### config.mk
export PLATFORM = ihp-sg13g2
export DESIGN_NAME = scr1_tcm_arb_flat
export DESIGN_NICKNAME = d
export VERILOG_FILES = /design/src/rtl/scr1_tcm_arb_pkg.sv /design/src/rtl/scr1_tcm_arb_if.sv /design/src/rtl/scr1_tcm_arb_lane.sv /design/src/rtl/scr1_tcm_arb.sv /design/src/flat_wrapper.sv
export SDC_FILE = /design/constraint.sdc
export NUM_CORES = 1
export LEC_CHECK = 0
export ABC_CLOCK_PERIOD_IN_PS = 1600
export BUFFER_PORTS_ARGS = -buffer_cell sg13g2_buf_1
export CAP_MARGIN = 20
export CORE_AREA = 20 20 106 172
export CTS_CLUSTER_DIAMETER = 40
export CTS_CLUSTER_SIZE = 8
export DETAILED_ROUTE_END_ITERATION = 7
export DIE_AREA = 0 0 126 192
export GPL_TIMING_DRIVEN = 0
export PLACE_DENSITY = 0.74
export SETUP_SLACK_MARGIN = 0.05
export SKIP_LAST_GASP = 1
export SYNTH_ARGS = -nofsm -noshare
export SYNTH_HDL_FRONTEND = slang
export SYNTH_SLANG_ARGS = --single-unit
### constraint.sdc
create_clock -name clk -period 1.6 [get_ports clk]
set_input_delay 0.16 -clock clk [delete_from_list [all_inputs] [get_ports clk]]
set_output_delay 0.16 -clock clk [all_outputs]
set_load 0.03 [all_outputs]
### src/rtl/scr1_tcm_arb_pkg.sv
// Shared types for the TCM arbiter: scr1 memory-interface enums, grant encoding and byte-enable helper.
package scr1_tcm_arb_pkg;

    localparam int SCR1_IMEM_AWIDTH = 32;
    localparam int SCR1_IMEM_DWIDTH = 32;
    localparam int SCR1_DMEM_AWIDTH = 32;
    localparam int SCR1_DMEM_DWIDTH = 32;
    localparam int SCR1_TCM_BE_W    = 4;

    typedef enum logic {
        SCR1_MEM_CMD_RD = 1'b0,
        SCR1_MEM_CMD_WR = 1'b1
    } type_scr1_mem_cmd_e;

    typedef enum logic [1:0] {
        SCR1_MEM_WIDTH_BYTE  = 2'b00,
        SCR1_MEM_WIDTH_HWORD = 2'b01,
        SCR1_MEM_WIDTH_WORD  = 2'b10
    } type_scr1_mem_width_e;

    typedef enum logic [1:0] {
        SCR1_MEM_RESP_NOTRDY = 2'b00,
        SCR1_MEM_RESP_RDY_OK = 2'b01,
        SCR1_MEM_RESP_RDY_ER = 2'b10
    } type_scr1_mem_resp_e;

    typedef enum logic [1:0] {
        GRANT_NONE = 2'b00,
        GRANT_IMEM = 2'b01,
        GRANT_DMEM = 2'b10
    } type_scr1_tcm_grant_e;

    // SRAM word-address width; a 4-byte TCM still needs a one-bit port.
    function automatic int scr1_tcm_mem_aw(input logic [31:0] size);
        return ($clog2(size) > 2) ? $clog2(size) - 2 : 1;
    endfunction

    function automatic logic [SCR1_TCM_BE_W-1:0] scr1_tcm_be(input type_scr1_mem_width_e width,
                                                           input logic [1:0]           offset);
        case (width)
            SCR1_MEM_WIDTH_BYTE:  return 4'b0001 << offset;
            SCR1_MEM_WIDTH_HWORD: return 4'b0011 << offset;
            default:              return 4'b1111;
        endcase
    endfunction

endpackage

### src/rtl/scr1_tcm_arb_if.sv
// Core imem/dmem request buses plus the single-port SRAM port, as seen by the TCM arbiter.
interface scr1_tcm_arb_if
    import scr1_tcm_arb_pkg::*;
#(
    parameter logic [31:0] SCR1_TCM_SIZE = 32'h00010000
);
    localparam int MEM_AW = scr1_tcm_mem_aw(SCR1_TCM_SIZE);

    logic                          imem_req;
    type_scr1_mem_cmd_e            imem_cmd;
    logic [SCR1_IMEM_AWIDTH-1:0]   imem_addr;
    logic                          imem_req_ack;
    logic [SCR1_IMEM_DWIDTH-1:0]   imem_rdata;
    type_scr1_mem_resp_e           imem_resp;

    logic                          dmem_req;
    type_scr1_mem_cmd_e            dmem_cmd;
    type_scr1_mem_width_e          dmem_width;
    logic [SCR1_DMEM_AWIDTH-1:0]   dmem_addr;
    logic [SCR1_DMEM_DWIDTH-1:0]   dmem_wdata;
    logic                          dmem_req_ack;
    logic [SCR1_DMEM_DWIDTH-1:0]   dmem_rdata;
    type_scr1_mem_resp_e           dmem_resp;

    logic                          mem_req;
    logic                          mem_we;
    logic [SCR1_TCM_BE_W-1:0]      mem_be;
    logic [MEM_AW-1:0]             mem_addr;
    logic [31:0]                   mem_wdata;
    logic [31:0]                   mem_rdata;

    // Environment side: core requesters and the SRAM macro.
    modport master (
        output imem_req, imem_cmd, imem_addr,
        input  imem_req_ack, imem_rdata, imem_resp,
        output dmem_req, dmem_cmd, dmem_width, dmem_addr, dmem_wdata,
        input  dmem_req_ack, dmem_rdata, dmem_resp,
        input  mem_req, mem_we, mem_be, mem_addr, mem_wdata,
        output mem_rdata
    );

    modport slave (
        input  imem_req, imem_cmd, imem_addr,
        output imem_req_ack, imem_rdata, imem_resp,
        input  dmem_req, dmem_cmd, dmem_width, dmem_addr, dmem_wdata,
        output dmem_req_ack, dmem_rdata, dmem_resp,
        output mem_req, mem_we, mem_be, mem_addr, mem_wdata,
        input  mem_rdata
    );

endinterface

### src/rtl/scr1_tcm_arb_lane.sv
// Per-requester response lane: registers the grant outcome and aligns SRAM read data one cycle later.
module scr1_tcm_arb_lane
    import scr1_tcm_arb_pkg::*;
(
    input  logic                        clk,
    input  logic                        rst_n,
    input  logic                        grant,
    input  logic                        err,
    input  logic                        wr,
    input  logic [1:0]                  offset,
    input  logic [31:0]                 mem_rdata,
    output type_scr1_mem_resp_e         resp,
    output logic [SCR1_DMEM_DWIDTH-1:0] rdata
);

    type_scr1_mem_resp_e resp_q;
    logic                rd_pend;
    logic [1:0]          off_q;

    // NOTE: sequential state uses <= so every flop samples pre-edge values regardless of statement order.
    always_ff @(posedge clk) begin
        if (!rst_n) begin
            resp_q  <= SCR1_MEM_RESP_NOTRDY;
            rd_pend <= 1'b0;
            off_q   <= 2'b00;
        end else begin
            resp_q  <= SCR1_MEM_RESP_NOTRDY;
            rd_pend <= 1'b0;
            if (grant) begin
                resp_q  <= err ? SCR1_MEM_RESP_RDY_ER : SCR1_MEM_RESP_RDY_OK;
                rd_pend <= !err && !wr;
                off_q   <= offset;
            end
        end
    end

    // A response due while rst_n is low is suppressed immediately, not one edge later.
    assign resp  = rst_n ? resp_q : SCR1_MEM_RESP_NOTRDY;
    assign rdata = (rst_n && rd_pend) ? (mem_rdata >> {off_q, 3'b000}) : '0;

endmodule

### src/rtl/scr1_tcm_arb.sv
// Arbiter sharing one 1-cycle single-port TCM between imem and dmem; dmem has fixed priority.
// Define SCR1_TCM_ARB_STARVE_EN to force an imem win after STARVE_LIMIT consecutive losses.
module scr1_tcm_arb
    import scr1_tcm_arb_pkg::*;
#(
    parameter logic [31:0] SCR1_TCM_SIZE = 32'h00010000,
    parameter logic [31:0] SCR1_TCM_BASE = 32'h00480000,
    parameter int          STARVE_LIMIT  = 4
)(
    input  logic            clk,
    input  logic            rst_n,
    scr1_tcm_arb_if.slave   bus
);

    localparam int MEM_AW = scr1_tcm_mem_aw(SCR1_TCM_SIZE);

    if (STARVE_LIMIT < 1 || STARVE_LIMIT > 15) begin : g_bad_starve_limit
        $error("scr1_tcm_arb: STARVE_LIMIT must be in 1..15");
    end

    type_scr1_tcm_grant_e  grant;
    logic                  imem_v;
    logic                  dmem_v;
    logic                  force_imem;
    type_scr1_mem_cmd_e    sel_cmd;
    type_scr1_mem_width_e  sel_width;
    logic [31:0]           sel_addr;
    logic [31:0]           sel_wdata;
    logic [31:0]           off;
    logic                  misal;
    logic                  err;
    logic                  access;

    assign imem_v = rst_n && bus.imem_req;
    assign dmem_v = rst_n && bus.dmem_req;

`ifdef SCR1_TCM_ARB_STARVE_EN
    logic [3:0] starve_cnt;

    assign force_imem = (starve_cnt == 4'(STARVE_LIMIT));

    always_ff @(posedge clk) begin
        if (!rst_n || !imem_v || grant == GRANT_IMEM) starve_cnt <= 4'd0;
        else                                          starve_cnt <= starve_cnt + 4'd1;
    end
`else
    assign force_imem = 1'b0;
`endif

    // NOTE: every always_comb output gets a default first so no path leaves it unassigned (no latch).
    always_comb begin
        grant = GRANT_NONE;
        if (dmem_v && !(imem_v && force_imem)) grant = GRANT_DMEM;
        else if (imem_v)                       grant = GRANT_IMEM;
    end

    // imem fetches are always full words and carry no write data.
    always_comb begin
        sel_cmd   = SCR1_MEM_CMD_RD;
        sel_width = SCR1_MEM_WIDTH_WORD;
        sel_addr  = '0;
        sel_wdata = '0;
        case (grant)
            GRANT_IMEM: begin
                sel_cmd  = bus.imem_cmd;
                sel_addr = bus.imem_addr;
            end
            GRANT_DMEM: begin
                sel_cmd   = bus.dmem_cmd;
                sel_width = bus.dmem_width;
                sel_addr  = bus.dmem_addr;
                sel_wdata = bus.dmem_wdata;
            end
            default: ;
        endcase
    end

    // Base is size-aligned, so the low offset bits equal the low address bits.
    assign off = sel_addr - SCR1_TCM_BASE;

    always_comb begin
        misal = 1'b0;
        case (sel_width)
            SCR1_MEM_WIDTH_HWORD: misal = off[0];
            SCR1_MEM_WIDTH_WORD:  misal = |off[1:0];
            default:              misal = 1'b0;
        endcase
    end

    assign err    = (off >= SCR1_TCM_SIZE) || misal ||
                    (grant == GRANT_IMEM && sel_cmd == SCR1_MEM_CMD_WR);
    assign access = (grant != GRANT_NONE) && !err;

    assign bus.imem_req_ack = (grant == GRANT_IMEM);
    assign bus.dmem_req_ack = (grant == GRANT_DMEM);

    assign bus.mem_req   = access;
    assign bus.mem_we    = access && (sel_cmd == SCR1_MEM_CMD_WR);
    assign bus.mem_be    = access ? scr1_tcm_be(sel_width, off[1:0]) : '0;
    assign bus.mem_addr  = MEM_AW'(off >> 2);
    assign bus.mem_wdata = sel_wdata << {off[1:0], 3'b000};

    scr1_tcm_arb_lane u_imem_lane (
        .clk       (clk),
        .rst_n     (rst_n),
        .grant     (grant == GRANT_IMEM),
        .err       (err),
        .wr        (sel_cmd == SCR1_MEM_CMD_WR),
        .offset    (off[1:0]),
        .mem_rdata (bus.mem_rdata),
        .resp      (bus.imem_resp),
        .rdata     (bus.imem_rdata)
    );

    scr1_tcm_arb_lane u_dmem_lane (
        .clk       (clk),
        .rst_n     (rst_n),
        .grant     (grant == GRANT_DMEM),
        .err       (err),
        .wr        (sel_cmd == SCR1_MEM_CMD_WR),
        .offset    (off[1:0]),
        .mem_rdata (bus.mem_rdata),
        .resp      (bus.dmem_resp),
        .rdata     (bus.dmem_rdata)
    );

endmodule

### src/flat_wrapper.sv
// flat-port wrapper written by rule: the top's interface ports become plain ports
module scr1_tcm_arb_flat import scr1_tcm_arb_pkg::*;
#(
    parameter logic [31:0] SCR1_TCM_SIZE = 32'h00010000,
    parameter logic [31:0] SCR1_TCM_BASE = 32'h00480000,
    parameter int          STARVE_LIMIT  = 4
)
  (clk, rst_n, bus_imem_req, bus_imem_cmd, bus_imem_addr, bus_imem_req_ack, bus_imem_rdata, bus_imem_resp, bus_dmem_req, bus_dmem_cmd, bus_dmem_width, bus_dmem_addr, bus_dmem_wdata, bus_dmem_req_ack, bus_dmem_rdata, bus_dmem_resp, bus_mem_req, bus_mem_we, bus_mem_be, bus_mem_addr, bus_mem_wdata, bus_mem_rdata);
  scr1_tcm_arb_if #(.SCR1_TCM_SIZE(SCR1_TCM_SIZE)) bus_i ();
  input  logic clk;
  input  logic rst_n;
  input wire logic [$bits(bus_i.imem_req)-1:0] bus_imem_req;
  input wire logic [$bits(bus_i.imem_cmd)-1:0] bus_imem_cmd;
  input wire logic [$bits(bus_i.imem_addr)-1:0] bus_imem_addr;
  output wire logic [$bits(bus_i.imem_req_ack)-1:0] bus_imem_req_ack;
  output wire logic [$bits(bus_i.imem_rdata)-1:0] bus_imem_rdata;
  output wire logic [$bits(bus_i.imem_resp)-1:0] bus_imem_resp;
  input wire logic [$bits(bus_i.dmem_req)-1:0] bus_dmem_req;
  input wire logic [$bits(bus_i.dmem_cmd)-1:0] bus_dmem_cmd;
  input wire logic [$bits(bus_i.dmem_width)-1:0] bus_dmem_width;
  input wire logic [$bits(bus_i.dmem_addr)-1:0] bus_dmem_addr;
  input wire logic [$bits(bus_i.dmem_wdata)-1:0] bus_dmem_wdata;
  output wire logic [$bits(bus_i.dmem_req_ack)-1:0] bus_dmem_req_ack;
  output wire logic [$bits(bus_i.dmem_rdata)-1:0] bus_dmem_rdata;
  output wire logic [$bits(bus_i.dmem_resp)-1:0] bus_dmem_resp;
  output wire logic [$bits(bus_i.mem_req)-1:0] bus_mem_req;
  output wire logic [$bits(bus_i.mem_we)-1:0] bus_mem_we;
  output wire logic [$bits(bus_i.mem_be)-1:0] bus_mem_be;
  output wire logic [$bits(bus_i.mem_addr)-1:0] bus_mem_addr;
  output wire logic [$bits(bus_i.mem_wdata)-1:0] bus_mem_wdata;
  input wire logic [$bits(bus_i.mem_rdata)-1:0] bus_mem_rdata;
  assign bus_i.imem_req = bus_imem_req;
  assign bus_i.imem_cmd = bus_imem_cmd;
  assign bus_i.imem_addr = bus_imem_addr;
  assign bus_imem_req_ack = bus_i.imem_req_ack;
  assign bus_imem_rdata = bus_i.imem_rdata;
  assign bus_imem_resp = bus_i.imem_resp;
  assign bus_i.dmem_req = bus_dmem_req;
  assign bus_i.dmem_cmd = bus_dmem_cmd;
  assign bus_i.dmem_width = bus_dmem_width;
  assign bus_i.dmem_addr = bus_dmem_addr;
  assign bus_i.dmem_wdata = bus_dmem_wdata;
  assign bus_dmem_req_ack = bus_i.dmem_req_ack;
  assign bus_dmem_rdata = bus_i.dmem_rdata;
  assign bus_dmem_resp = bus_i.dmem_resp;
  assign bus_mem_req = bus_i.mem_req;
  assign bus_mem_we = bus_i.mem_we;
  assign bus_mem_be = bus_i.mem_be;
  assign bus_mem_addr = bus_i.mem_addr;
  assign bus_mem_wdata = bus_i.mem_wdata;
  assign bus_i.mem_rdata = bus_mem_rdata;
  scr1_tcm_arb #(.SCR1_TCM_SIZE(SCR1_TCM_SIZE), .SCR1_TCM_BASE(SCR1_TCM_BASE), .STARVE_LIMIT(STARVE_LIMIT)) u_core (.clk(clk), .rst_n(rst_n), .bus(bus_i));
endmodule
### ihp-sg13g2_excerpts/config.mk
# From ihp-sg13g2/config.mk (excerpt)
# The design's config.mk overrides what is set with ?=.
export DONT_USE_CELLS += \
sg13g2_lgcp_1 \
sg13g2_sighold \
sg13g2_slgcp_1 \
sg13g2_dfrbp_2
export CORE_MARGIN ?= 17.5
export PLACE_DENSITY ?= 0.65
export MIN_ROUTING_LAYER    ?= Metal2
export MAX_ROUTING_LAYER    ?= Metal5
### ihp-sg13g2_excerpts/tech.lef
# From ihp-sg13g2/lef/sg13g2_tech.lef (excerpt)
LAYER Metal2
  TYPE ROUTING ;
  DIRECTION VERTICAL ;
  PITCH 0.48 ;
  WIDTH 0.20 ;
END Metal2
LAYER Metal3
  TYPE ROUTING ;
  DIRECTION HORIZONTAL ;
  PITCH 0.42 ;
  WIDTH 0.20 ;
END Metal3
LAYER Metal4
  TYPE ROUTING ;
  DIRECTION VERTICAL ;
  PITCH 0.48 ;
  WIDTH 0.20 ;
END Metal4
LAYER Metal5
  TYPE ROUTING ;
  DIRECTION HORIZONTAL ;
  PITCH 0.42 ;
  WIDTH 0.20 ;
END Metal5
# From ihp-sg13g2/lef/sg13g2_stdcell.lef (excerpt)
SITE CoreSite
  CLASS CORE ;
  SIZE 0.48 BY 3.78 ;
END CoreSite
### ihp-sg13g2_excerpts/setRC.tcl
# From ihp-sg13g2/setRC.tcl (excerpt)
# kohm/um and pF/um, for estimates until the routed wires are extracted.
set_layer_rc -layer Metal2 -resistance 2.53519E-03 -capacitance 1.69121E-04
set_layer_rc -layer Metal3 -resistance 1.54329E-03 -capacitance 1.82832E-04
set_layer_rc -layer Metal4 -resistance 6.31424E-04 -capacitance 1.66454E-04
set_layer_rc -layer Metal5 -resistance 6.84051E-04 -capacitance 8.57431E-05
set_wire_rc -signal -resistance 2.07259E-03 -capacitance 1.73072E-04
set_wire_rc -clock -resistance 2.48603E-03 -capacitance 1.44812E-04
### ihp-sg13g2_excerpts/cells.lib
/* Excerpt of the cell library that the flow read, with its values unchanged. Cells: for some kinds
   of gate, the type with the most instances after synthesis of the first run. Some cells of the
   worst setup path after synthesis of the first run are included. Some of that path's arcs have
   their delay table, in full. Where several tables fit an arc's edges, the slowest sets its delay;
   tables that set no delay on this path are left out. Further tables are examples, with their first
   few index points only. Other cells, attributes and tables are omitted. */
/* ihp-sg13g2/lib/sg13g2_stdcell_typ_1p20V_25C.lib */
library (sg13g2_stdcell_typ_1p20V_25C) {
  delay_model : table_lookup;
  capacitive_load_unit (1,pf);
  leakage_power_unit : "1pW";
  time_unit : "1ns";
  voltage_unit : "1V";
  input_threshold_pct_fall : 50;
  input_threshold_pct_rise : 50;
  nom_temperature : 25;
  nom_voltage : 1.2;
  output_threshold_pct_fall : 50;
  output_threshold_pct_rise : 50;
  slew_lower_threshold_pct_fall : 20;
  slew_lower_threshold_pct_rise : 20;
  slew_upper_threshold_pct_fall : 80;
  slew_upper_threshold_pct_rise : 80;
  operating_conditions (sg13g2_stdcell_typ_1p20V_25C) {
    process : 1;
    temperature : 25;
    voltage : 1.2;
  }
  power_lut_template (POWER_7x7ds1) {
    variable_1 : input_transition_time;
    variable_2 : total_output_net_capacitance;
  }
  lu_table_template (TIMING_DELAY_7x7ds1) {
    variable_1 : input_net_transition;
    variable_2 : total_output_net_capacitance;
  }
  cell (sg13g2_a21oi_1) {
    area : 9.072;
    pin (Y) {
      direction : "output";
      function : "!((A1*A2)+B1)";
      timing () {
        related_pin : "B1";
        timing_sense : negative_unate;
        timing_type : combinational;
        when : "(A1 * !A2)";
        cell_rise (TIMING_DELAY_7x7ds1) {
          index_1 ("0.0186, 0.0966, 0.174, 0.3294, 0.6408, 1.263, 2.5074");
          index_2 ("0.001, 0.0234, 0.039, 0.0648, 0.108, 0.18, 0.3");
          values ( \
            "0.0442518, 0.177882, 0.26846, 0.41776, 0.667508, 1.08338, 1.7764", \
            "0.0714742, 0.213119, 0.303945, 0.453705, 0.703854, 1.11994, 1.81422", \
            "0.0880628, 0.246723, 0.338496, 0.488213, 0.738568, 1.15557, 1.84807", \
            "0.110441, 0.306734, 0.407092, 0.56081, 0.811394, 1.22783, 1.92065", \
            "0.141166, 0.397947, 0.520893, 0.695059, 0.958079, 1.3774, 2.0701", \
            "0.181362, 0.523613, 0.681658, 0.900786, 1.2082, 1.66193, 2.36418", \
            "0.233712, 0.687653, 0.901985, 1.1898, 1.58521, 2.13159, 2.91669" \
          );
        }
      }
    }
    pin (A1) {
      direction : "input";
      capacitance : 0.00301392;
    }
    pin (A2) {
      direction : "input";
      capacitance : 0.00304949;
    }
    pin (B1) {
      direction : "input";
      capacitance : 0.00287829;
    }
  }
  cell (sg13g2_a22oi_1) {
    area : 10.8486;
    cell_leakage_power : 138.865;
    pin (Y) {
      direction : "output";
      function : "!((A1*A2)+(B1*B2))";
      internal_power () {
        related_pin : "B2";
        rise_power (POWER_7x7ds1) {
          index_1 ("0.0186, 0.0966");
          index_2 ("0.001, 0.0234, 0.039");
          values ( \
            "0.00281697, 0.00308297, 0.00307013", \
            "0.0025287, 0.00283682, 0.00290259" \
          );
        }
      }
    }
    pin (A1) {
      direction : "input";
      capacitance : 0.00310361;
    }
    pin (A2) {
      direction : "input";
      capacitance : 0.00309569;
    }
    pin (B1) {
      direction : "input";
      capacitance : 0.00303787;
    }
    pin (B2) {
      direction : "input";
      capacitance : 0.00301539;
    }
  }
  cell (sg13g2_and2_1) {
    area : 9.072;
    cell_leakage_power : 137.61;
    pin (X) {
      direction : "output";
      function : "(A*B)";
    }
    pin (A) {
      direction : "input";
      capacitance : 0.00254256;
    }
    pin (B) {
      direction : "input";
      capacitance : 0.00253612;
    }
  }
  cell (sg13g2_buf_1) {
    area : 7.2576;
    cell_leakage_power : 110.317;
    pin (X) {
      direction : "output";
      function : "A";
    }
    pin (A) {
      direction : "input";
      capacitance : 0.00226339;
    }
  }
  cell (sg13g2_buf_4) {
    area : 14.5152;
    pin (X) {
      direction : "output";
      function : "A";
      timing () {
        related_pin : "A";
        timing_sense : positive_unate;
        timing_type : combinational;
        cell_fall (TIMING_DELAY_7x7ds1) {
          index_1 ("0.0186, 0.0966, 0.174, 0.3294, 0.6408, 1.263, 2.5074");
          index_2 ("0.001, 0.0936, 0.156, 0.2592, 0.432, 0.72, 1.2");
          values ( \
            "0.0624446, 0.126646, 0.162059, 0.219971, 0.3164, 0.47678, 0.744084", \
            "0.0998451, 0.165055, 0.200625, 0.258456, 0.354944, 0.515315, 0.782426", \
            "0.124525, 0.191821, 0.227359, 0.285247, 0.381483, 0.541902, 0.809068", \
            "0.159644, 0.231784, 0.267445, 0.325087, 0.421314, 0.581694, 0.848629", \
            "0.206049, 0.287523, 0.324136, 0.381138, 0.476863, 0.636349, 0.903047", \
            "0.260422, 0.356317, 0.393672, 0.451581, 0.546171, 0.704788, 0.970741", \
            "0.316414, 0.433542, 0.476436, 0.536923, 0.632485, 0.792146, 1.05667" \
          );
        }
      }
    }
    pin (A) {
      direction : "input";
      capacitance : 0.00370215;
    }
  }
  cell (sg13g2_mux2_1) {
    area : 18.144;
    cell_leakage_power : 246.339;
    pin (X) {
      direction : "output";
      function : "(!S*A0)+(S*A1)";
      internal_power () {
        related_pin : "S";
        rise_power (POWER_7x7ds1) {
          index_1 ("0.0186, 0.0966, 0.174");
          index_2 ("0.001, 0.0234, 0.039");
          values ( \
            "0.00907677, 0.00945737, 0.00948487", \
            "0.00898543, 0.00934673, 0.00940513", \
            "0.00895423, 0.00924473, 0.00930633" \
          );
        }
      }
    }
    pin (A0) {
      direction : "input";
      capacitance : 0.00278055;
    }
    pin (A1) {
      direction : "input";
      capacitance : 0.00288461;
    }
    pin (S) {
      direction : "input";
      capacitance : 0.00505031;
    }
  }
  cell (sg13g2_nand3b_1) {
    area : 12.7008;
    pin (Y) {
      direction : "output";
      function : "!(!A_N*B*C)";
      timing () {
        related_pin : "C";
        timing_sense : negative_unate;
        timing_type : combinational;
        cell_fall (TIMING_DELAY_7x7ds1) {
          index_1 ("0.0186, 0.0966, 0.174, 0.3294, 0.6408, 1.263, 2.5074");
          index_2 ("0.001, 0.0234, 0.039, 0.0648, 0.108, 0.18, 0.3");
          values ( \
            "0.0602347, 0.196311, 0.289526, 0.443685, 0.701302, 1.13078, 1.84671", \
            "0.0852217, 0.226951, 0.320666, 0.475036, 0.733121, 1.16292, 1.87931", \
            "0.10193, 0.253028, 0.347963, 0.502714, 0.761096, 1.19073, 1.90678", \
            "0.125252, 0.297875, 0.3982, 0.556315, 0.81563, 1.24579, 1.96327", \
            "0.156048, 0.372453, 0.48493, 0.655241, 0.923731, 1.35708, 2.07363", \
            "0.194118, 0.488339, 0.623842, 0.820704, 1.115, 1.57035, 2.29791", \
            "0.252543, 0.653643, 0.835225, 1.07949, 1.42691, 1.93549, 2.71271" \
          );
        }
      }
    }
    pin (A_N) {
      direction : "input";
      capacitance : 0.00222256;
    }
    pin (B) {
      direction : "input";
      capacitance : 0.00297309;
    }
    pin (C) {
      direction : "input";
      capacitance : 0.00298984;
    }
  }
}
Yosys cells after proc, flatten, opt, wreduce, memory -nomap -nowiden
Index checks and enable logic that the tools add are counted.
- add/subtract/negate cells: 1
- magnitude comparators: 1
- eq/ne operators: 4
- shift operators: 5
- multiplexer cells: 14
- reductions and logical operators: 17
- operators by type and width (cell ; count):
    32-bit 2-to-1 mux ; 3
    32-bit case mux with 2 select lines ; 1
    32-bit by 5-bit right shift with 32-bit output ; 2
    32-bit by 17-bit greater-or-equal comparator with 1-bit output (second input constant) ; 1
    32-bit by 5-bit left shift with 32-bit output ; 1
    32-bit by 23-bit subtractor with 32-bit output (second input constant) ; 1
    2-bit 2-to-1 mux ; 5
    1-bit logical AND ; 8
    4-bit case mux with 2 select lines ; 1
    2-bit by 1-bit == test with 1-bit output (second input constant) ; 2
    2-bit == test (second input constant) ; 2
    4-bit 2-to-1 mux ; 1
    1-bit case mux with 2 select lines ; 2
    2-bit AND reduction ; 2
    1-bit by 2-bit left shift with 4-bit output (first input constant) ; 1
    2-bit by 2-bit left shift with 4-bit output (first input constant) ; 1
    1-bit logical NOT ; 2
    2-bit logical NOT ; 1
    1-bit logical OR ; 2
    2-bit nonzero test ; 1
    2-bit OR reduction ; 1
    1-bit 2-to-1 mux ; 1
- flip-flop bits (word level): 10
- bits of input ports: 136
- logic and storage cells: 48

Logic depth before layout (Yosys ltp)
Gate-level depths: netlist of the first run.
- word-level depth: 13
- depth in mapped cells: 9
- gate-level depth less buffers: 6

Hierarchy
A second synthesis of the first run with hierarchy kept.
- cells, all modules: 423
- area total of the unflattened synthesis: 4553.2 µm²
- modules (own cells, without submodules) (module ; times used ; cells each ; area an instance (µm²) ; sequential area each (µm²)):
    scr1_tcm_arb_lane ; 2 ; 119 ; 1378.9 ; 244.9
    scr1_tcm_arb ; 1 ; 185 ; 1795.3 ; 0.0

Worst setup path after synthesis of the first run
No wires, ideal clock.
- path kind: input-to-output
- start point: input rst_n
- end point: output bus_mem_be[1]
- arrival: 1.245 ns
- setup slack: 0.195 ns
- cell stages on the path: 8
- path buffers: 3
- cell sequence: buf_2 > nand3b_1 > buf_4 > or4_1 > a221oi_1 > nand4_1 > buf_4 > a21oi_1
- longest elaborated chain between the ends: 13
- RTL lines (what ; line ; text):
    start: declaration ; flat_wrapper.sv:11 ; input logic rst_n;
    1-bit logical AND ; scr1_tcm_arb.sv:34 ; assign imem_v = rst_n && bus.imem_req;
    1-bit 2-to-1 mux ; scr1_tcm_arb.sv:54 ; else if (imem_v) grant = GRANT_IMEM;
    2-bit 2-to-1 mux (*) ; scr1_tcm_arb.sv:53 ; if (dmem_v && !(imem_v && force_imem)) grant = GRANT_DMEM;
    parallel branches: the longest is 9 deep, another holds 32-bit by 23-bit subtractor with 32-bit output ; -- ;
    4-bit 2-to-1 mux (*) ; scr1_tcm_arb.sv:99 ; assign bus.mem_be = access ? scr1_tcm_be(sel_width, off[1:0]) : '0;
    end: declaration ; flat_wrapper.sv:28 ; output wire logic [$bits(bus_i.mem_be)-1:0] bus_mem_be;
Every way passes the cells marked *.

Worst setup path in the final report of the first run
- start point: input bus_dmem_req
- end point: output bus_mem_be[2]
- longest elaborated chain between the ends: 12
- RTL lines (what ; line ; text):
    start: declaration ; flat_wrapper.sv:18 ; input wire logic [$bits(bus_i.dmem_req)-1:0] bus_dmem_req;
    1-bit logical AND (*) ; scr1_tcm_arb.sv:35 ; assign dmem_v = rst_n && bus.dmem_req;
    2-bit 2-to-1 mux (*) ; scr1_tcm_arb.sv:53 ;
    parallel branches: the longest is 9 deep, another holds 32-bit by 23-bit subtractor with 32-bit output ; -- ;
    4-bit 2-to-1 mux (*) ; scr1_tcm_arb.sv:99 ;
Marks and branches as above.

Use of the excerpt's cells after synthesis of the first run
- cells by type (library cell ; count ; total area (µm²)):
    a22oi_1 ; 55 ; 596.7
    mux2_1 ; 53 ; 961.6
    and2_1 ; 53 ; 480.8
    buf_1 ; 40 ; 290.3
    a21oi_1 ; 7 ; 63.5
    nand3b_1 ; 4 ; 50.8
    buf_4 ; 2 ; 29.0
    types not in the excerpt (20) ; 182 ; 1881.5
    total ; 396 ; 4354.3

Slew, load and delay along the worst setup path after synthesis of the first run
No wires, ideal clock.
- path kind: input-to-output
- arrival at the input port: 0.1600 ns
- arc by arc (library cell ; pins ; edges ; input transition (ns) ; fanout ; output load (pF) ; cell delay (ns) ; arrival at the output (ns)):
    buf_2 ; A -> X ; rise -> rise ; 0.0000 ; 5 ; 0.0145 ; 0.0678 ; 0.2278
    nand3b_1 ; C -> Y ; rise -> fall ; 0.0406 ; 1 ; 0.0036 ; 0.0829 ; 0.3107
    buf_4 ; A -> X ; fall -> fall ; 0.0582 ; 9 ; 0.0265 ; 0.0993 ; 0.4100
    or4_1 ; C -> X ; fall -> fall ; 0.0361 ; 1 ; 0.0029 ; 0.1795 ; 0.5895
    a221oi_1 ; B1 -> Y ; fall -> rise ; 0.0419 ; 1 ; 0.0031 ; 0.1225 ; 0.7120
    nand4_1 ; D -> Y ; rise -> fall ; 0.1094 ; 3 ; 0.0085 ; 0.1728 ; 0.8848
    buf_4 ; A -> X ; fall -> fall ; 0.1334 ; 10 ; 0.0311 ; 0.1331 ; 1.0179
    a21oi_1 ; B1 -> Y ; fall -> rise ; 0.0420 ; 1 ; 0.0300 ; 0.2268 ; 1.2447
- arrival: 1.2447 ns
- required time: 1.4400 ns
- setup slack: 0.1953 ns

==> results of run 1 <==
[worst min path at each step]
stage                                 from                           to  slack [ns]  cells after the start
3_3_place_gp   u_core.u_imem_lane.off_q[1]  u_core.u_imem_lane.off_q[1]        0.30                      2
6_report                      bus_dmem_cmd   u_core.u_dmem_lane.rd_pend        0.19                      2
5_1_grt                       bus_dmem_cmd   u_core.u_dmem_lane.rd_pend        0.19                      2
3_5_place_dp                  bus_dmem_cmd   u_core.u_dmem_lane.rd_pend        0.32                      2
2_1_floorplan                 bus_dmem_cmd   u_core.u_dmem_lane.rd_pend        0.22                      1
4_1_cts                       bus_dmem_cmd   u_core.u_dmem_lane.rd_pend        0.19                      2
[cells in the mapped netlist, drive strengths merged, types with 3 or more instances]
| library cell | count |
|---|---|
| a21oi | 8 |
| buf | 49 |
| a22oi | 55 |
| nand3b | 4 |
| nand2b | 6 |
| nand3 | 22 |
| nor3 | 8 |
| nand2 | 16 |
| nor2 | 29 |
| o21ai | 27 |
| dfrbpq | 10 |
| nor4 | 6 |
| mux2 | 53 |
| and2 | 53 |
| inv | 39 |
| nor2b | 3 |
[area by class of cell]
type                       count  area share
inverter                      39     0.03009
clock buffer                   3    0.009944
timing repair buffer         300      0.3598
multi-input combinational    297      0.4653
sequential                    10     0.06910
tie                           10     0.01020
buffer                        46     0.05558
[routing by layer]
layer	vias up	wire length (microns)	share of wire	GRT usage
Metal1	1993	-	-	-
Metal5	-	32	0.0015	0
Metal3	264	9368	0.44	0.1670
Metal4	2	1880	0.088	0.001758
Metal2	1914	10040	0.47	0.3080
[timing repair]
item / in CTS / in global routing
endpoints found under the setup margin: 96 / 80
resized for setup: 73 / 48
cloned: 0 / 0
hold endpoints to repair: 0 / 0
setup buffers: 7 / 7
pin swaps: 6 / 6
[through the flow]
| step | cell area, sq um | setup WS [ns] | hold slack, ns | setup TNS [ns] | power [mW] |
|---|---|---|---|---|---|
| after detailed placement | 6505 | -0.3622 | 0.3242 | -10.56 | 0.8054 |
| after CTS | 6907 | -0.004748 | 0.1857 | -0.004748 | 1.036 |
| after global routing | 7116 | -0.03575 | 0.1903 | -0.08686 | 1.104 |
| after floorplan | 4422 | 0.1953 | 0.2163 | 0 | 0.6113 |
| after global placement | 6280 | 0.01380 | 0.3015 | 0 | 0.7756 |
| final | 7116 | 0.05578 | 0.1921 | 0 | 1.058 |
[cells by family (layout without fill, tap and decap cells)]
| group | Yosys count | in the layout | synth area share |
|---|---|---|---|
| compound gates | 92 | 92 | 0.2175 |
| buf+inv | 88 | 388 | 0.1367 |
| other cells | 1 | 10 | 0.001667 |
| simple gates | 152 | 152 | 0.3109 |
| flops | 10 | 10 | 0.1125 |
| mux | 53 | 53 | 0.2208 |
[critical path: cells and delay by family]
family	cells	cell delay, ns
AND/OR/NAND/NOR	2	0.26
buffers and inverters	7	0.66
AO/OA/AOI/OAI	3	0.29
[report_power, final]
group,switching (mW),internal [mW]
clock,0.0653,0.138
combinational,0.270,0.229
sequential,0.00726,0.348
total,0.343,0.715
[sequential cells by signal, summed over array words and instances (netlist names)]
name	cells
u_core.u_dmem_lane.off_q	2
u_core.u_dmem_lane.rd_pend	1
u_core.u_dmem_lane.resp_q	2
u_core.u_imem_lane.off_q	2
u_core.u_imem_lane.rd_pend	1
u_core.u_imem_lane.resp_q	2
==> metrics.cfg, run 1 <==
[detailed_routing]
final_antenna_net_count = 0
postRouteWirelength_mm = 21.32
first_pass_iters = 5
first_iter_violations = 324
drt-wirelength-per-cell_microns = 30.24
vias = 4173
vias_per_cell = 5.919
drcViolationCount = 0

[cells_and_area]
fillers = 778
insertedDiodeCount = 0
layout.area.seq_sq_um = 491.7
utilization = 0.5650
multi_input_area_sq_um = 3311
layout.nets = 843
syn2layout_area_growth_pct = 63.35
layout-drive-gt1-share = 0.1504
instances_no_fill = 705
mostFrequentLayoutCells = buf_1 (259), buf_2 (64), a22oi_1 (55)
layout_commonest_cell = buf_1

[clock_tree]
numCtsBuffers = 3
cts.clk_slew.worst_paths_ns = 0.03
clock-sinks = 10
clockRootBuffer = buf_8
h-tree-depth = 1
cts.hold.buffers_added = 0
tritoncts = done
clock_latency_ns = 0.13
cts_buffer_depth = 2

[setup_path]
r2r_start = u_core.u_dmem_lane.off_q[0]
reg2reg_to = u_core.u_dmem_lane.off_q[0]
rrSetupSlack_ns = 0.73
crit_required_ns = 1.44
crit_path_end = bus_mem_be[2]
max_stage_delay_ns = 0.14
critPathArrivalTime_ns = 1.38
worstSetupPathType = in2out
end_kind = output port
path_cells = buf_16 > buf_2 > buf_2 > nand3b_1 > a21oi_2 > buf_4 > o21ai_1 > nand4_1 > buf_4 > buf_16 > a21oi_2 > buf_8
slowest_stage = nand4_1
crit_fanout = 8
start_kind = input pin
worstRegToRegCells = 4
crit_path_start = bus_dmem_req

[timing]
clock_skew_ns = 0
final-hold-violation-count = 0
rsz0062_at_grt = yes
drv_fanout = 0
post-route-period-util = 0.9651
fmax_ghz = 0.6476
relSlewSlack = 0.8833
setup_violations = 0
slew_violations = 0
max_slew.worst_pin.slew_ns = 0.2926
fin_crit_ns = 1.544

[synth]
synth_area_leader_cell = mux2_1
synth_sequential_area_ratio = 0.1125
synth_area_sq_um = 4356
yosys_most_used_dff = dfrbpq_1
synth_area_leaders = mux2_1 (22%), a22oi_1 (14%), dfrbpq_1 (11%)
yosysWarningCount = 1
avgSynthCellArea_sq_um = 11.00
yosysUniqueCellTypes = 27
postSynthCellCount = 396
synth_top_cell_area_share = 0.2208
synth-seq-cells = 10

[global_routing]
grt_overflow = 0
grt_pass1_wl_mm = 30.29
grt_pass1_vias = 3877
grt_usage = 0.1147
grt_antenna_before_repair = 0
grt_max_degree = 9

[floorplan]
start_util = 0.3459
die_w_microns = 126
dieArea_sq_um = 24190
num_tap_cells = 0
core_sq_um = 12600
die_h_microns = 192
core.rowCount = 39
ios = 258

[placed_design]
portBuffers = 256
dp_hpwl_mm = 18.59
dp_cells = 692
gp_congestion = 0.6650

[power]
leakage_nw = 380.0
ir_drop_uv = 2377
power_density_nw_per_um2 = 148.7

[run_status]
status = complete, no violations

[run]
max_cap_viol_count = 0

[hold_path]
min_path_type = in2reg

Power figures use the tool's default switching activity.
==> run 2: changes to the inputs <==
--- a/config.mk
+++ b/config.mk
@@ -8,15 +8,17 @@
 export ABC_CLOCK_PERIOD_IN_PS = 1600
 export BUFFER_PORTS_ARGS = -buffer_cell sg13g2_buf_1
 export CAP_MARGIN = 20
-export CORE_AREA = 20 20 106 172
+export CORE_AREA = 18 18 104 170
 export CTS_CLUSTER_DIAMETER = 40
 export CTS_CLUSTER_SIZE = 8
 export DETAILED_ROUTE_END_ITERATION = 7
-export DIE_AREA = 0 0 126 192
+export DIE_AREA = 0 0 122 188
 export GPL_TIMING_DRIVEN = 0
+export HOLD_SLACK_MARGIN = 0.15
 export PLACE_DENSITY = 0.74
 export SETUP_SLACK_MARGIN = 0.05
 export SKIP_LAST_GASP = 1
 export SYNTH_ARGS = -nofsm -noshare
 export SYNTH_HDL_FRONTEND = slang
 export SYNTH_SLANG_ARGS = --single-unit
+export TNS_END_PERCENT = 1
==> metrics.cfg, run 2 (synthesized netlist as in run 1, its figures left out) <==
[detailed_routing]
vias = 4085  ; -2.1%
first_iter_violations = 266  ; -18%
final_antenna_net_count = 0  ; unchanged
drcViolationCount = 0  ; unchanged
vias_per_cell = 5.844  ; -1.3%
drt-wirelength-per-cell_microns = 28.64  ; -5.3%
postRouteWirelength_mm = 20.02  ; -6.1%
first_pass_iters = 4  ; -1

[global_routing]
grt_max_degree = 9  ; unchanged
grt_pass1_wl_mm = 28.19  ; -6.9%
grt_usage = 0.1095  ; -0.005250
grt_antenna_before_repair = 0  ; unchanged
grt_pass1_vias = 3831  ; -1.2%
grt_overflow = 0  ; unchanged

[timing]
fin_crit_ns = 1.580  ; +0.03597 ns
clock_skew_ns = 0  ; unchanged
rsz0062_at_grt = yes
max_slew.worst_pin.slew_ns = 0.2970  ; +0.004317 ns
slew_violations = 0  ; unchanged
final-hold-violation-count = 0  ; unchanged
whs_ns = 0.1804  ; -0.01173 ns
relSlewSlack = 0.8816  ; -0.001722
tns_ns = 0  ; unchanged
fmax_ghz = 0.6328  ; -2.3%
setup_violations = 0  ; unchanged
post-route-period-util = 0.9876  ; +0.02248
drv_fanout = 0  ; unchanged

[clock_tree]
tritoncts = done
numCtsBuffers = 3  ; unchanged
cts.clk_slew.worst_paths_ns = 0.02  ; about the same
cts.hold.buffers_added = 0  ; unchanged
cts_buffer_depth = 2  ; unchanged
clock_latency_ns = 0.12  ; about the same
h-tree-depth = 1  ; unchanged
clockRootBuffer = buf_8
clock-sinks = 10  ; unchanged

[floorplan]
core_sq_um = 12600  ; unchanged
dieArea_sq_um = 22940  ; -5.2%
start_util = 0.3459  ; unchanged
ios = 258  ; unchanged
core.rowCount = 39  ; unchanged
die_w_microns = 122  ; -3.2%
die_h_microns = 188  ; -2.1%
num_tap_cells = 0  ; unchanged

[power]
leakage_nw = 387.8  ; +2.0%
ir_drop_uv = 1225  ; -48%
finalPower_mw = 1.032  ; -2.5%
power_density_nw_per_um2 = 149.7  ; +0.70%

[cells_and_area]
syn2layout_area_growth_pct = 58.18
layout_commonest_cell = buf_1
mostFrequentLayoutCells = buf_1 (272), a22oi_1 (55), buf_2 (53), mux2_1 (53), and2_1 (53)
final_area_sq_um = 6891  ; -3.2%
insertedDiodeCount = 0  ; unchanged
layout-drive-gt1-share = 0.1202  ; -0.03018
layout.nets = 837  ; -0.71%

[hold_path]
whs_path_depth = 2  ; unchanged
min_path_type = in2reg
hp-start = bus_dmem_cmd

[placed_design]
dp_hpwl_mm = 17.80  ; -4.3%
place_area_sq_um = 6505  ; unchanged
portBuffers = 256  ; unchanged
gp_congestion = 0.6431  ; -3.3%

[setup_path]
crit_fanout = 8  ; unchanged
end_kind = output port
start_kind = input pin
critPathArrivalTime_ns = 1.42  ; +0.04 ns
worstRegToRegCells = 5  ; +1
crit_required_ns = 1.44  ; about the same
r2r_start = u_core.u_dmem_lane.off_q[0]
crit_path_start = rst_n
worstSetupPathType = in2out

[run_status]
status = complete, no violations

[run]
max_cap_viol_count = 0  ; unchanged

-- run 2: cell types whose count changed in the layout (fill, tap and decap cells not counted) --
cell,before,now
buf_1,259,272
a21oi_2,4,3
a21o_2,1,0
buf_8,14,7
buf_2,64,53
inv_1,38,39
inv_2,1,0
a21oi_1,4,5
buf_16,2,1
a21o_1,0,1
-- run 2: where the power goes --
part           switching (mW)  internal [mW]  total [mW]
registers             0.00493          0.348       0.353
logic                   0.266          0.214       0.480
clock network          0.0605          0.138       0.199
total                   0.332          0.700        1.03
-- run 2: final timing paths --
path | end | slack (ns)
setup / recovery | bus_mem_wdata[28] | 0.02
hold / removal | u_core.u_dmem_lane.rd_pend | 0.18
setup reg to reg | u_core.u_dmem_lane.off_q[0] | 0.67
hold reg to reg | u_core.u_imem_lane.off_q[1] | 0.34
-- run 2: stage by stage --
step	std cells	setup WS, ns	util
after floorplan	405	0.1953	-
after global placement	661	0.02858	0.4986
after detailed placement	692	-0.3385	0.5164
after CTS	696	-0.1328	0.5268
after global routing	699	-0.04440	0.5471
final	699	0.01982	0.5471
-- run 2: critical path: stages --
cell and delay, ns:
buf_2 0.08, nand3b_1 0.10, buf_4 0.10, buf_8 0.08, o21ai_1 0.08, buf_2 0.11, buf_2 0.10, buf_4 0.14
mux2_1 0.13, nor2_1 0.04, nor3_1 0.13, buf_2 0.15
-- run 2: cell type report --
type / instances / area [sq um]
Clock buffer: 3 / 70.76
Buffer: 47 / 377.4
Tie cell: 10 / 72.58
Sequential cell: 10 / 491.7
Timing Repair Buffer: 293 / 2362
Fill cell: 787 / 5704
Inverter: 39 / 212.3
Multi-Input combinational cell: 297 / 3304
-- run 2: layer usage --
| layer | track usage | wire length [microns] | part of all wire |
|---|---|---|---|
| Metal5 | 0 | 18 | 0.00090 |
| Metal4 | 0.008527 | 1860 | 0.093 |
| Metal3 | 0.1601 | 8735 | 0.44 |
| Metal2 | 0.2798 | 9403 | 0.47 |
-- run 2: what timing repair did --
| item | in CTS | in global routing |
|---|---|---|
| setup buffers | 1 | 5 |
| pin swaps | 1 | 4 |
| resized for setup | 19 | 68 |
| setup endpoints to repair | 96 | 104 |
